`src/rtl/lcd_view_pkg.sv`:
```
// lcd_view_pkg: stat selector codes and scheduler state encoding shared by the LCD view logic
package lcd_view_pkg;
    typedef enum logic [1:0] {
        STAT_FOOD    = 2'd0,
        STAT_JOY     = 2'd1,
        STAT_ENERGY  = 2'd2,
        STAT_INVALID = 2'd3
    } stat_sel_e;

    typedef enum logic {
        IDLE = 1'b0,
        ANIM = 1'b1
    } view_state_e;
endpackage

```
`src/rtl/lcd_tick_gen.sv`:
```
// lcd_tick_gen: free-running divider producing a one-cycle display tick every TICK_DIV clocks
module lcd_tick_gen #(
    parameter int TICK_DIV = 800000
) (
    input  logic clk,
    input  logic reset,
    output logic tick
);
    localparam int CW = $clog2(TICK_DIV + 1);

    logic [CW-1:0] cnt_q, cnt_d;

    assign tick = cnt_q == CW'(TICK_DIV - 1);

    always_comb cnt_d = tick ? '0 : cnt_q + 1'b1;

    always_ff @(posedge clk or posedge reset) begin
        if (reset)
            cnt_q <= '0;
        else
            cnt_q <= cnt_d;
    end
endmodule

```
`src/rtl/lcd_view_scheduler.sv`:
```
// lcd_view_scheduler: timed face animation plus fixed-priority (game > debug) stat-bar writer
module lcd_view_scheduler
    import lcd_view_pkg::*;
#(
    parameter int NUM_FACES   = 9,
    parameter int MAX_VALUE   = 5,
    parameter int TICK_DIV    = 800000,
    parameter int DWELL_TICKS = 80
) (
    input  logic                             clk,
    input  logic                             reset,
    input  logic                             anim_start,
    input  logic                             anim_stop,
    input  logic [$clog2(NUM_FACES)-1:0]     anim_first,
    input  logic [$clog2(NUM_FACES)-1:0]     anim_last,
    input  logic                             anim_loop,
    input  logic                             g_req,
    input  logic [1:0]                       g_sel,
    input  logic [$clog2(MAX_VALUE+1)-1:0]   g_value,
    input  logic                             d_req,
    input  logic [1:0]                       d_sel,
    input  logic [$clog2(MAX_VALUE+1)-1:0]   d_value,
    output logic                             g_ack,
    output logic                             d_ack,
    output logic                             sel_err,
    output logic [$clog2(NUM_FACES)-1:0]     face,
    output logic [$clog2(MAX_VALUE+1)-1:0]   food_value,
    output logic [$clog2(MAX_VALUE+1)-1:0]   joy_value,
    output logic [$clog2(MAX_VALUE+1)-1:0]   energy_value,
    output logic                             anim_busy,
    output logic                             frame_strobe
);
    localparam int FW = $clog2(NUM_FACES);
    localparam int SW = $clog2(MAX_VALUE + 1);
    localparam int DW = $clog2(DWELL_TICKS + 1);

    view_state_e   state_q, state_d;
    logic [FW-1:0] face_q, face_d, first_c;
    logic [DW-1:0] dwell_q, dwell_d;
    logic          strobe_q, strobe_d;
    logic [SW-1:0] food_q, food_d, joy_q, joy_d, energy_q, energy_d, raw_c, val_c;
    logic [1:0]    sel_c;
    logic          gnt_c, g_ack_q, g_ack_d, d_ack_q, d_ack_d, sel_err_q, sel_err_d;
    logic          tick;

    lcd_tick_gen #(.TICK_DIV(TICK_DIV)) u_tick (
        .clk   (clk),
        .reset (reset),
        .tick  (tick)
    );

    always_comb begin
        first_c  = (int'(anim_first) >= NUM_FACES) ? '0 : anim_first;
        state_d  = state_q;
        face_d   = face_q;
        dwell_d  = dwell_q;
        strobe_d = 1'b0;
        if (anim_start) begin
            state_d = ANIM;
            face_d  = first_c;
            dwell_d = '0;
        end else if (state_q == ANIM) begin
            if (anim_stop)
                state_d = IDLE;
            else if (tick) begin
                if (dwell_q == DW'(DWELL_TICKS - 1)) begin
                    dwell_d = '0;
                    if (face_q != anim_last) begin
                        face_d   = (face_q == FW'(NUM_FACES - 1)) ? '0 : face_q + 1'b1;
                        strobe_d = 1'b1;
                    end else if (anim_loop) begin
                        face_d   = first_c;
                        strobe_d = 1'b1;
                    end else
                        state_d = IDLE;
                end else
                    dwell_d = dwell_q + 1'b1;
            end
        end
    end

    // Game always wins; debug is granted only in cycles the game is silent.
    always_comb begin
        gnt_c     = g_req | d_req;
        sel_c     = g_req ? g_sel : d_sel;
        raw_c     = g_req ? g_value : d_value;
        val_c     = (int'(raw_c) > MAX_VALUE) ? SW'(MAX_VALUE) : raw_c;
        g_ack_d   = g_req;
        d_ack_d   = d_req & ~g_req;
        sel_err_d = gnt_c && sel_c == STAT_INVALID;
        food_d    = (gnt_c && sel_c == STAT_FOOD) ? val_c : food_q;
        joy_d     = (gnt_c && sel_c == STAT_JOY) ? val_c : joy_q;
        energy_d  = (gnt_c && sel_c == STAT_ENERGY) ? val_c : energy_q;
    end

    always_ff @(posedge clk or posedge reset) begin
        if (reset) begin
            state_q   <= IDLE;
            face_q    <= '0;
            dwell_q   <= '0;
            strobe_q  <= 1'b0;
            food_q    <= SW'(MAX_VALUE);
            joy_q     <= SW'(MAX_VALUE);
            energy_q  <= SW'(MAX_VALUE);
            g_ack_q   <= 1'b0;
            d_ack_q   <= 1'b0;
            sel_err_q <= 1'b0;
        end else begin
            state_q   <= state_d;
            face_q    <= face_d;
            dwell_q   <= dwell_d;
            strobe_q  <= strobe_d;
            food_q    <= food_d;
            joy_q     <= joy_d;
            energy_q  <= energy_d;
            g_ack_q   <= g_ack_d;
            d_ack_q   <= d_ack_d;
            sel_err_q <= sel_err_d;
        end
    end

    assign face         = face_q;
    assign food_value   = food_q;
    assign joy_value    = joy_q;
    assign energy_value = energy_q;
    assign anim_busy    = state_q == ANIM;
    assign frame_strobe = strobe_q;
    assign g_ack        = g_ack_q;
    assign d_ack        = d_ack_q;
    assign sel_err      = sel_err_q;
endmodule
```
`config.mk`:
```
export PLATFORM = asap7
export DESIGN_NAME = lcd_view_scheduler
export DESIGN_NICKNAME = d
export VERILOG_FILES = /design/src/rtl/lcd_view_pkg.sv /design/src/rtl/lcd_tick_gen.sv /design/src/rtl/lcd_view_scheduler.sv
export SDC_FILE = /design/constraint.sdc
export NUM_CORES = 1
export LEC_CHECK = 0
export BUFFER_PORTS_ARGS = -buffer_cell BUFx2_ASAP7_75t_R
export CORE_AREA = 1 1 11.3 11.5
export CORNER = WC
export CTS_BUF_LIST = BUFx16f_ASAP7_75t_R
export CTS_CLUSTER_SIZE = 12
export DETAILED_ROUTE_END_ITERATION = 8
export DIE_AREA = 0 0 12.3 12.5
export SYNTH_ARGS = -nofsm -noshare
export SYNTH_HDL_FRONTEND = slang
export SYNTH_SLANG_ARGS = --single-unit
```
`constraint.sdc`:
```
# times in ps, capacitances in fF
create_clock -name clk -period 920 [get_ports clk]
set_input_delay 276 -clock clk [delete_from_list [all_inputs] [get_ports clk]]
set_output_delay 276 -clock clk [all_outputs]
set_load 2 [all_outputs]
```
==> flow_metrics.py, run 1 <==
metrics = {
    "synth": {
        "netlist.area_leader.share_pct": 47.3,
        "synthAdderAreaFrac_pct": 0,
        "synth-simple-area-share_pct": 22.2,
        "yosysUniqueCellTypes": 30,
        "synth_cells": 248,
        "synth_flop_cell": "DFFASRHQNx1",
        "avgSynthCellArea_sq_um": 0.145,
        "ys_seq_elements": 45,
        "synth_comb_area_leader": "simple AND/OR/NAND/NOR gates",
        "synth_compound_area_share_pct": 15.8,
        "synth_area_leader_cell": "DFFASRHQNx1",
        "synth.yosys.seq_area_share_pct": 47.3,
        "synth_xor_area_share_pct": 7.56,
        "synth_area_leaders": "DFFASRHQNx1, INVx1, AO21x1",
        "synthArstFlopShare_pct": 100,
        "yosysWarningCount": 1,
        "syn-cell-area_sq_um": 36.0,
    },
    "detailed_routing": {
        "vias_per_cell": 5.77,
        "avgRoutedWirePerCell_microns": 1.48,
        "vias": 2377,
        "wl_m4_microns": 44,
        "wl_m2_microns": 241,
        "firstDrtPassIters": 3,
        "drt_iter0_drc": 49,
        "final_antenna_net_count": 0,
        "route.m3.wl_microns": 301,
        "remaining_drc_errors": 0,
        "routed_wl_microns": 610,
    },
    "setup_path": {
        "start_kind": "flop",
        "reg2reg_depth": 6,
        "path_cells": "OR5x2, OR4x1, OR5x1, OR4x1, OA211x2, AO21x2",
        "reg2reg_slack_ps": 308,
        "slowest_stage": "OR5x1",
        "reg2reg_from": "u_tick.cnt_q[0]",
        "crit_top_cell": "OR4x1",
        "arrival_ps": 658,
        "cp_data_required_time_ps": 967,
        "max_stage_delay_ps": 115,
        "path_buf_inv": 0,
        "worstSetupPathType": "reg -> reg",
        "end_kind": "flop",
        "critPathTopFamily": "simple AND/OR/NAND/NOR gates",
        "timing.rr.end": "u_tick.cnt_q[19]",
        "critPathMaxFanout": 7,
    },
    "grt": {
        "grt_usage_pct": 5.13,
        "grt_pass1_wl_microns": 1020,
        "grt_max_degree": 30,
        "grt_pass1_vias": 2309,
        "globalRouteOverflowTotal": 0,
    },
    "clock_network": {
        "cts_resized": 0,
        "cts_setup_buffers": 0,
        "clock-root-buffer": "BUFx16f",
        "clock_path_buffers": 2,
        "cts_tree": "done",
        "postCtsHoldBufs": 0,
        "clock_sinks": 45,
        "clk_latency_ps": 56,
        "numCtsBuffers": 5,
        "h-tree-depth": 2,
        "cts.clk_slew.worst_paths_ps": 16,
    },
    "floorplan": {
        "placementRows": 38,
        "die_y_microns": 12.5,
        "fp.dieArea_sq_um": 154,
        "die_x_microns": 12.3,
        "ioPinCount": 43,
        "coreArea_sq_um": 105,
        "start_util_pct": 34.2,
    },
    "worst_hold_path": {
        "hold_class": "reg -> reg",
        "holdPathStages": 1,
        "hp-start": "dwell_q[3]",
        "holdPathEnd": "dwell_q[3]",
    },
    "status": {
        "outcome": "finished, final reports clean",
    },
    "placed_design": {
        "io_buffers": 42,
        "pre_cts_ws_ps": 304,
        "dp_hpwl_microns": 477,
        "gp_congestion": 0.532,
    },
    "timing": {
        "hold_viol": 0,
        "fin_worst_skew_ps": 3.49,
        "fin_ws_ps": 308,
        "setup_viol": 0,
        "fin_crit_ps": 612,
        "slew_headroom_pct": 39.6,
        "fin_tns_setup_ps": 0,
        "slew_viol_final": 0,
        "worstMarginPinSlew_ps": 193,
        "fmax_mhz": 1630,
        "period_share_pct": 66.5,
        "rsz0062_at_grt": "false",
    },
    "power": {
        "peakVddDrop_mv": 1.11,
        "power_density_nw_per_um2": 2400,
        "switchingPower_uw": 31.2,
        "internal-power_uw": 75.2,
        "switching_share_pct": 29.2,
        "p_seq_share_pct": 34.7,
        "p_total_uw": 107,
        "clkPwrFrac_pct": 44.3,
        "leakage_uw": 0.430,
        "comb_power_share_pct": 21.0,
    },
    "cells_and_area": {
        "final_cell_mix": "DFFASRHQNx1, TIEHIx1, INVx1, BUFx2, AO21x1",
        "drive_gt1_share_pct": 29.8,
        "diodes": 0,
        "nNetsFinal": 360,
        "area_growth_pct": 23.3,
    },
    "job": {
        "max-cap-violations": 0,
    },
}
## routing by layer
metal	global-route usage [%]	part of all wire (%)	vias to the layer above
M1	-	-	950
M2	10.6	40	1308
M3	10.5	49	95
M4	2.07	7.2	24
M5	1.98	3.8	0
M6	0	0	0
M7	0	0	-
## stage by stage
step                area, sq um  utilization (%)  hold WS, ps  cells
floorplan                  38.0                -         80.3    292
global placement           42.7             40.5         85.5    404
detailed placement         42.7             40.5         85.6    404
CTS                        44.5             42.2         85.8    412
global route               44.5             42.2         88.8    412
finish                     44.5             42.2         85.6    412
## cell usage after synthesis (all sizes together), types with 3 or more instances
library cell,n
AND2,12
AND3,12
AO21,21
AOI21,8
AOI211,3
BUF,7
DFFASRHQN,45
INV,42
NAND2,12
NOR2,9
NOR3,3
OA21,7
OAI21,7
OR2,8
OR3,11
OR4,9
OR5,5
XNOR2,8
XOR2,9
## cells by family (layout without fill, tap and decap cells)
family / Yosys count / in the layout
other: 1 / 45
and+or+nand+nor: 84 / 84
AOI/OAI and AO/OA: 52 / 52
buffers and inverters: 49 / 93
xor gates and xnor gates: 17 / 17
DFF: 45 / 45
## sequential cells by signal, summed over array words and instances, names as in the netlist
| register | count |
|---|---|
| frame_strobe | 1 |
| food_value | 3 |
| u_tick.cnt_q | 20 |
| joy_value | 3 |
| anim_busy | 1 |
| sel_err | 1 |
| face | 4 |
| g_ack | 1 |
| energy_value | 3 |
| d_ack | 1 |
| dwell_q | 7 |
## layout make-up
class / instances / area (sq um)
inverters: 42 / 1.85
flip-flops and latches: 45 / 17.1
clock inverters: 3 / 0.175
tie cells: 45 / 1.97
clock buffers: 5 / 1.60
fillers: 533 / 60.8
well taps: 76 / 2.22
multi-input cells: 153 / 16.4
repair buffers: 43 / 3.13
## how the worst max path moves through the flow
stage	from	to	slack, ps	depth (start not counted)
2_1_floorplan	u_tick.cnt_q[0]	u_tick.cnt_q[19]	335	8
3_3_place_gp	anim_stop	face[1]	307	7
3_5_place_dp	anim_last[2]	face[2]	304	7
4_1_cts	u_tick.cnt_q[0]	u_tick.cnt_q[19]	310	6
5_1_grt	u_tick.cnt_q[0]	u_tick.cnt_q[19]	297	6
6_report	u_tick.cnt_q[0]	u_tick.cnt_q[19]	308	6
## power by group through the flow
stage	registers (uW)	logic, uW	clock network (uW)
final	37.1	22.4	47.4
after global routing	37.3	23.8	49.7
after CTS	37.1	22.7	48.1
after detailed placement	37.6	22.6	0
after global placement	37.6	22.4	0
after floorplan	36.6	17.3	0
No activity file was read; power rests on OpenSTA's default activity.
==> run 2, diff against run 1 <==
--- a/config.mk
+++ b/config.mk
@@ -5,13 +5,14 @@
 export SDC_FILE = /design/constraint.sdc
 export NUM_CORES = 1
 export LEC_CHECK = 0
+export ABC_AREA = 1
 export BUFFER_PORTS_ARGS = -buffer_cell BUFx2_ASAP7_75t_R
-export CORE_AREA = 1 1 11.3 11.5
+export CORE_AREA = 1 1 12.1 12.3
 export CORNER = WC
 export CTS_BUF_LIST = BUFx16f_ASAP7_75t_R
 export CTS_CLUSTER_SIZE = 12
 export DETAILED_ROUTE_END_ITERATION = 8
-export DIE_AREA = 0 0 12.3 12.5
+export DIE_AREA = 0 0 13.1 13.3
 export SYNTH_ARGS = -nofsm -noshare
 export SYNTH_HDL_FRONTEND = slang
 export SYNTH_SLANG_ARGS = --single-unit
==> constraint.sdc (replaced) <==
# times in ps, capacitances in fF
create_clock -name clk -period 530 [get_ports clk]
set_input_delay 159 -clock clk [delete_from_list [all_inputs] [get_ports clk]]
set_output_delay 159 -clock clk [all_outputs]
set_load 2 [all_outputs]
==> run 2 against run 1 <==
Compared with the run above:
- flip-flop and latch count is the same
- clock power grew 73%
- sequential power grew 71%
- hold slack gained 4.7 ps
- clock skew grew 0.15 ps
- final area grew 13%
- synthesized area grew 16%
- global-route usage is essentially flat
- cell count grew 16%
- largest cell class is now multi-input combinational cells
- total power grew 79%
- routed wire length grew 10%
==> flow_metrics.py, run 2 <==
metrics = {
    "status": {
        "outcome": "finished, final reports clean",
    },
    "worst_hold_path": {
        "hp-start": "u_tick.cnt_q[0]",
        "hold_class": "reg -> reg",
    },
    "cells_and_area": {
        "regMostFlops": "u_tick.cnt_q",
        "final_cell_mix": "NAND2x1, INVx1, DFFASRHQNx1, TIEHIx1, BUFx2",
        "nNetsFinal": 420,
        "layout_commonest_cell": "NAND2x1",
        "largest_reg_flops": 20,
        "area_growth_pct": 21.1,
        "diodes": 0,
        "fin_cells": 478,
        "drive_gt1_share_pct": 29.3,
    },
    "synth": {
        "ys_seq_elements": 45,
        "synthTopCellsByCount": "NAND2x1, INVx1, DFFASRHQNx1",
        "synth_cells": 305,
        "synth_flop_cell": "DFFASRHQNx1",
        "synth.yosys.seq_area_share_pct": 41.0,
        "netlist.area_leader.share_pct": 41.0,
        "synth.most_common_cell": "NAND2x1",
        "avgSynthCellArea_sq_um": 0.137,
        "yosysWarningCount": 1,
        "synth_area_leader_cell": "DFFASRHQNx1",
        "yosysUniqueCellTypes": 31,
        "synthArstFlopShare_pct": 100,
        "synth_area_leaders": "DFFASRHQNx1, NAND2x1, XOR2x2",
        "syn-cell-area_sq_um": 41.6,
    },
    "job": {
        "max-cap-violations": 0,
    },
    "detailed_routing": {
        "avgRoutedWirePerCell_microns": 1.41,
        "firstDrtPassIters": 2,
        "vias": 2586,
        "final_antenna_net_count": 0,
        "routed_wl_microns": 673,
        "vias_per_cell": 5.41,
        "remaining_drc_errors": 0,
        "drt_iter0_drc": 57,
    },
    "floorplan": {
        "ioPinCount": 43,
        "start_util_pct": 34.0,
        "coreArea_sq_um": 123,
        "fp.dieArea_sq_um": 174,
        "placementRows": 41,
        "die_x_microns": 13.1,
        "die_y_microns": 13.3,
    },
    "clock_network": {
        "numCtsBuffers": 5,
        "cts.clk_slew.worst_paths_ps": 17,
        "postCtsHoldBufs": 0,
        "cts_tree": "done",
        "clock-root-buffer": "BUFx16f",
        "cts_setup_buffers": 0,
        "cts_resized": 0,
        "clock_path_buffers": 2,
        "h-tree-depth": 2,
        "clock_sinks": 45,
        "clk_latency_ps": 57,
    },
    "power": {
        "peakVddDrop_mv": 1.68,
        "power_density_nw_per_um2": 3790,
        "p_seq_share_pct": 33.1,
        "leakage_uw": 0.487,
        "internal-power_uw": 131,
        "comb_power_share_pct": 23.9,
        "clkPwrFrac_pct": 42.9,
        "switchingPower_uw": 59.1,
        "switching_share_pct": 30.9,
    },
    "grt": {
        "globalRouteOverflowTotal": 0,
        "grt_usage_pct": 5.11,
        "grt_pass1_vias": 2619,
        "grt_max_degree": 30,
        "grt_pass1_wl_microns": 1180,
    },
    "timing": {
        "fmax_mhz": 2220,
        "worstMarginPinSlew_ps": 204,
        "setup_viol": 0,
        "fin_crit_ps": 451,
        "slew_headroom_pct": 36.1,
        "period_share_pct": 85.2,
        "fin_worst_skew_ps": 3.64,
        "fin_tns_setup_ps": 0,
        "slew_viol_final": 0,
        "hold_viol": 0,
        "rsz0062_at_grt": "false",
    },
    "setup_path": {
        "end_kind": "primary output",
        "arrival_ps": 292,
        "cp_data_required_time_ps": 371,
        "critPathMaxFanout": 6,
        "reg2reg_from": "u_tick.cnt_q[0]",
        "critical_path.startpoint": "face[0]",
        "start_kind": "flop",
        "worstSetupPathType": "reg -> out",
    },
    "placed_design": {
        "io_buffers": 42,
        "gp_congestion": 0.525,
        "dp_hpwl_microns": 535,
        "dp_cells": 470,
    },
}
==> run 2: changes by cell type after synthesis, sizes merged, moves of 5 or more <==
cell	change
NAND3	+10
XOR2	+8
NAND2	+41
AND3	-6
OR2	-8
OR5	-5
OR3	-7
OA21	+6
OAI21	+6
AO21	-5
INV	+13
OR4	-7
NOR2	+26
==> run 2: logic make-up (layout without fill, tap and decap cells) <==
group,after synthesis,count (layout),synth area share [%]
other cells,1,45,0.105
flops,45,45,41.0
compound gates,48,48,12.1
xor+xnor,21,21,8.12
simple gates,131,131,31.4
buf+inv,59,106,7.28
==> run 2: critical path: stages (launching register included) <==
cell	delay, ps
DFFASRHQNx1	133
INVx1	55
BUFx2	47
==> run 2: routing by layer <==
layer  part of all wire [%]  wire (microns)  GRT usage (%)  vias to the layer above
M1                        -               -              -                     1071
M2                       42             280           12.0                     1412
M3                       48             322           9.62                       81
M4                      7.6              51           2.27                       22
M5                      2.7              18           1.42                        0
M6                        0               0              0                        0
M7                        0               0              0                        -
==> run 2: through the flow <==
step,hold WS [ps],instance area [sq um],setup WS [ps],utilization [%],total power (uW)
after floorplan,86.1,43.6,79.9,-,99.3
after global placement,88.8,48.7,68.9,39.7,110
after detailed placement,90.1,48.7,66.1,39.7,110
after CTS,90.4,50.4,75.7,41.2,193
after global routing,93.6,50.4,66.2,41.2,198
final,90.3,50.4,78.7,41.2,191
==> run 2: final cells by class <==
class,instances,area [sq um]
clock buffer,5,1.60
clock inverter,3,0.175
fill,615,72.1
inverter,55,2.57
multi-input combinational,200,21.5
sequential,45,17.1
tap,82,2.39
tie,45,1.97
timing repair buffer,43,3.18
==> run 2: final timing paths <==
check / slack, ps / end / depth (start not counted)
max reg2reg: 99 / dwell_q[6] / 8
min in group asynchronous: 156 / face[3] / 2
min reg2reg: 90 / u_tick.cnt_q[0] / 0
max in group asynchronous: 235 / u_tick.cnt_q[0] / 3
max: 79 / face[0] / 2
min: 90 / u_tick.cnt_q[0] / 0
==> run 2: power by group through the flow <==
stage | registers, uW | logic, uW | clock network [uW]
3_3_place_gp | 64.2 | 46.0 | 0
6_report | 63.3 | 45.7 | 82.0
4_1_cts | 63.4 | 46.3 | 83.3
3_5_place_dp | 64.2 | 46.2 | 0
5_1_grt | 63.6 | 48.7 | 86.0
2_1_floorplan | 63.0 | 36.3 | 0
==> run 3, diff against run 2 <==
--- a/config.mk
+++ b/config.mk
@@ -7,12 +7,12 @@
 export LEC_CHECK = 0
 export ABC_AREA = 1
 export BUFFER_PORTS_ARGS = -buffer_cell BUFx2_ASAP7_75t_R
-export CORE_AREA = 1 1 12.1 12.3
+export CORE_AREA = 1 1 16.6 9.1
 export CORNER = WC
 export CTS_BUF_LIST = BUFx16f_ASAP7_75t_R
 export CTS_CLUSTER_SIZE = 12
 export DETAILED_ROUTE_END_ITERATION = 8
-export DIE_AREA = 0 0 13.1 13.3
+export DIE_AREA = 0 0 17.6 10.1
 export SYNTH_ARGS = -nofsm -noshare
 export SYNTH_HDL_FRONTEND = slang
 export SYNTH_SLANG_ARGS = --single-unit
==> run 3 against run 2 <==
Compared with the run above:
- hold slack barely moved
- routed wire length rose by 9.7%
- cell count down 5.0%
- non-clock buffer count unchanged
- clock power fell by 2%
- final area shrank 1.5%
- via count up 3.8%
- maximum frequency shrank 1.3%
- global-route usage grew 0.42 points
- total power decreased by 0.18%
- register-to-register slack got worse by 11 ps
- flip-flop and latch count unchanged
- critical path type unchanged
==> flow_metrics.py, run 3 (synthesis results as in run 2) <==
metrics = {
    "clock_network": {
        "cts.clk_slew.worst_paths_ps": 16,
        "cts_tree": "done",
        "cts_setup_buffers": 0,
        "postCtsHoldBufs": 0,
        "clk_latency_ps": 56,
        "clock-root-buffer": "BUFx16f",
        "numCtsBuffers": 5,
        "h-tree-depth": 2,
        "cts_resized": 0,
        "clock_sinks": 45,
        "clock_path_buffers": 2,
    },
    "grt": {
        "grt_usage_pct": 5.53,
        "globalRouteOverflowTotal": 0,
        "grt_pass1_vias": 2429,
        "grt_max_degree": 30,
        "grt_pass1_wl_microns": 1210,
    },
    "cells_and_area": {
        "final_area_sq_um": 49.7,
        "diodes": 0,
        "regMostFlops": "u_tick.cnt_q",
        "fin_cells": 454,
        "final_cell_mix": "NAND2x1, INVx1, DFFASRHQNx1, TIEHIx1, BUFx2",
        "drive_gt1_share_pct": 28.5,
        "final-seq-area_sq_um": 17.1,
        "nNetsFinal": 420,
        "largest_reg_flops": 20,
        "area_growth_pct": 19.3,
        "n_fill_cell": 614,
        "multi_input_area_sq_um": 21.5,
    },
    "placed_design": {
        "dp_cells": 446,
        "pre_cts_ws_ps": 62.4,
        "dpl-instance-area_sq_um": 47.9,
        "dp_hpwl_microns": 597,
        "io_buffers": 42,
        "gp_congestion": 0.563,
    },
    "job": {
        "max-cap-violations": 0,
    },
    "power": {
        "internal-power_uw": 131,
        "comb_power_share_pct": 24.5,
        "power_density_nw_per_um2": 3840,
        "clkPwrFrac_pct": 42.3,
        "p_seq_share_pct": 33.1,
        "peakVddDrop_mv": 1.63,
        "switching_share_pct": 31.0,
        "switchingPower_uw": 59.1,
        "leakage_uw": 0.485,
    },
    "setup_path": {
        "slowest_stage": "DFFASRHQNx1",
        "end_kind": "primary output",
        "start_kind": "flop",
        "critPathMaxFanout": 6,
        "critical_path.startpoint": "face[0]",
        "path_buf_inv": 2,
        "max_stage_delay_ps": 130,
        "path_cells": "INVx1, BUFx2",
        "reg2reg_from": "u_tick.cnt_q[0]",
        "cp_data_required_time_ps": 371,
        "arrival_ps": 298,
        "worstSetupPathType": "reg -> out",
        "critPathTopFamily": "flip-flops",
    },
    "detailed_routing": {
        "routed_wl_microns": 738,
        "avgRoutedWirePerCell_microns": 1.63,
        "remaining_drc_errors": 0,
        "drt_iter0_drc": 23,
        "vias": 2684,
        "highest_layer": "M5",
        "firstDrtPassIters": 2,
        "wl_m4_microns": 81,
        "wl_m2_microns": 361,
        "final_antenna_net_count": 0,
        "route.m3.wl_microns": 275,
        "vias_per_cell": 5.91,
    },
    "timing": {
        "setup_viol": 0,
        "fmax_mhz": 2190,
        "slew_viol_final": 0,
        "fin_ws_ps": 72.6,
        "period_share_pct": 86.3,
        "rsz0062_at_grt": "false",
        "slew_headroom_pct": 57.2,
        "fin_worst_skew_ps": 3.45,
        "fin_crit_ps": 457,
        "worstMarginPinSlew_ps": 137,
        "fin_tns_setup_ps": 0,
        "hold_viol": 0,
    },
    "floorplan": {
        "placementRows": 29,
        "start_util_pct": 34.2,
        "die_y_microns": 10.1,
        "coreArea_sq_um": 122,
        "die_x_microns": 17.6,
        "fp.dieArea_sq_um": 178,
        "ioPinCount": 43,
    },
    "worst_hold_path": {
        "hold_class": "reg -> reg",
        "hp-start": "u_tick.cnt_q[0]",
    },
    "status": {
        "outcome": "finished, final reports clean",
    },
}
[run 3: changes by cell type in the layout (fill, tap and decap cells not counted)]
cell | before | now
INVx1 | 48 | 51
INVx2 | 9 | 6
BUFx5 | 1 | 0
BUFx3 | 0 | 1
[run 3: final timing paths]
check	end	slack [ps]	cells after the start
min in group asynchronous	joy_value[1]	134	2
worst max register to register	dwell_q[3]	88	8
max in group asynchronous	u_tick.cnt_q[19]	257	3
worst min-delay path	u_tick.cnt_q[0]	90	0
worst min register to register	u_tick.cnt_q[0]	90	0
worst max-delay path	face[0]	73	2
[run 3: final cells by class]
cell class	instances	share of cell area (%)
multi-input cells	200	43.3
flip-flops and latches	45	34.3
repair buffers	43	6.34
inverters	55	5.17
tie cells	45	3.96
well taps	58	3.40
clock buffers	5	3.23
clock inverters	3	0.264
[run 3: layer usage]
| metal | vias up | track usage (%) |
|---|---|---|
| M1 | 1071 | - |
| M3 | 114 | 8.13 |
| M5 | 0 | 1.56 |
| M6 | 0 | 0 |
| M2 | 1474 | 14.7 |
| M7 | - | 0 |
| M4 | 25 | 3.07 |
[run 3: power groups by stage]
stage | registers [uW] | logic [uW] | clock network [uW]
after global routing | 63.5 | 49.4 | 84.9
after CTS | 63.2 | 47.0 | 82.1
after floorplan | 63.0 | 36.3 | 0
after global placement | 64.0 | 46.6 | 0
after detailed placement | 64.0 | 46.9 | 0
final | 63.2 | 46.8 | 80.7
[run 3: metrics by stage]
stage                     total power, uW  util (%)  hold WS [ps]
after global placement                111      39.4          88.9
after global routing                  198      40.8          91.6
final                                 191      40.8          90.3
after floorplan                      99.3         -          86.1
after detailed placement              111      39.4          89.5
after CTS                             192      40.8          90.5
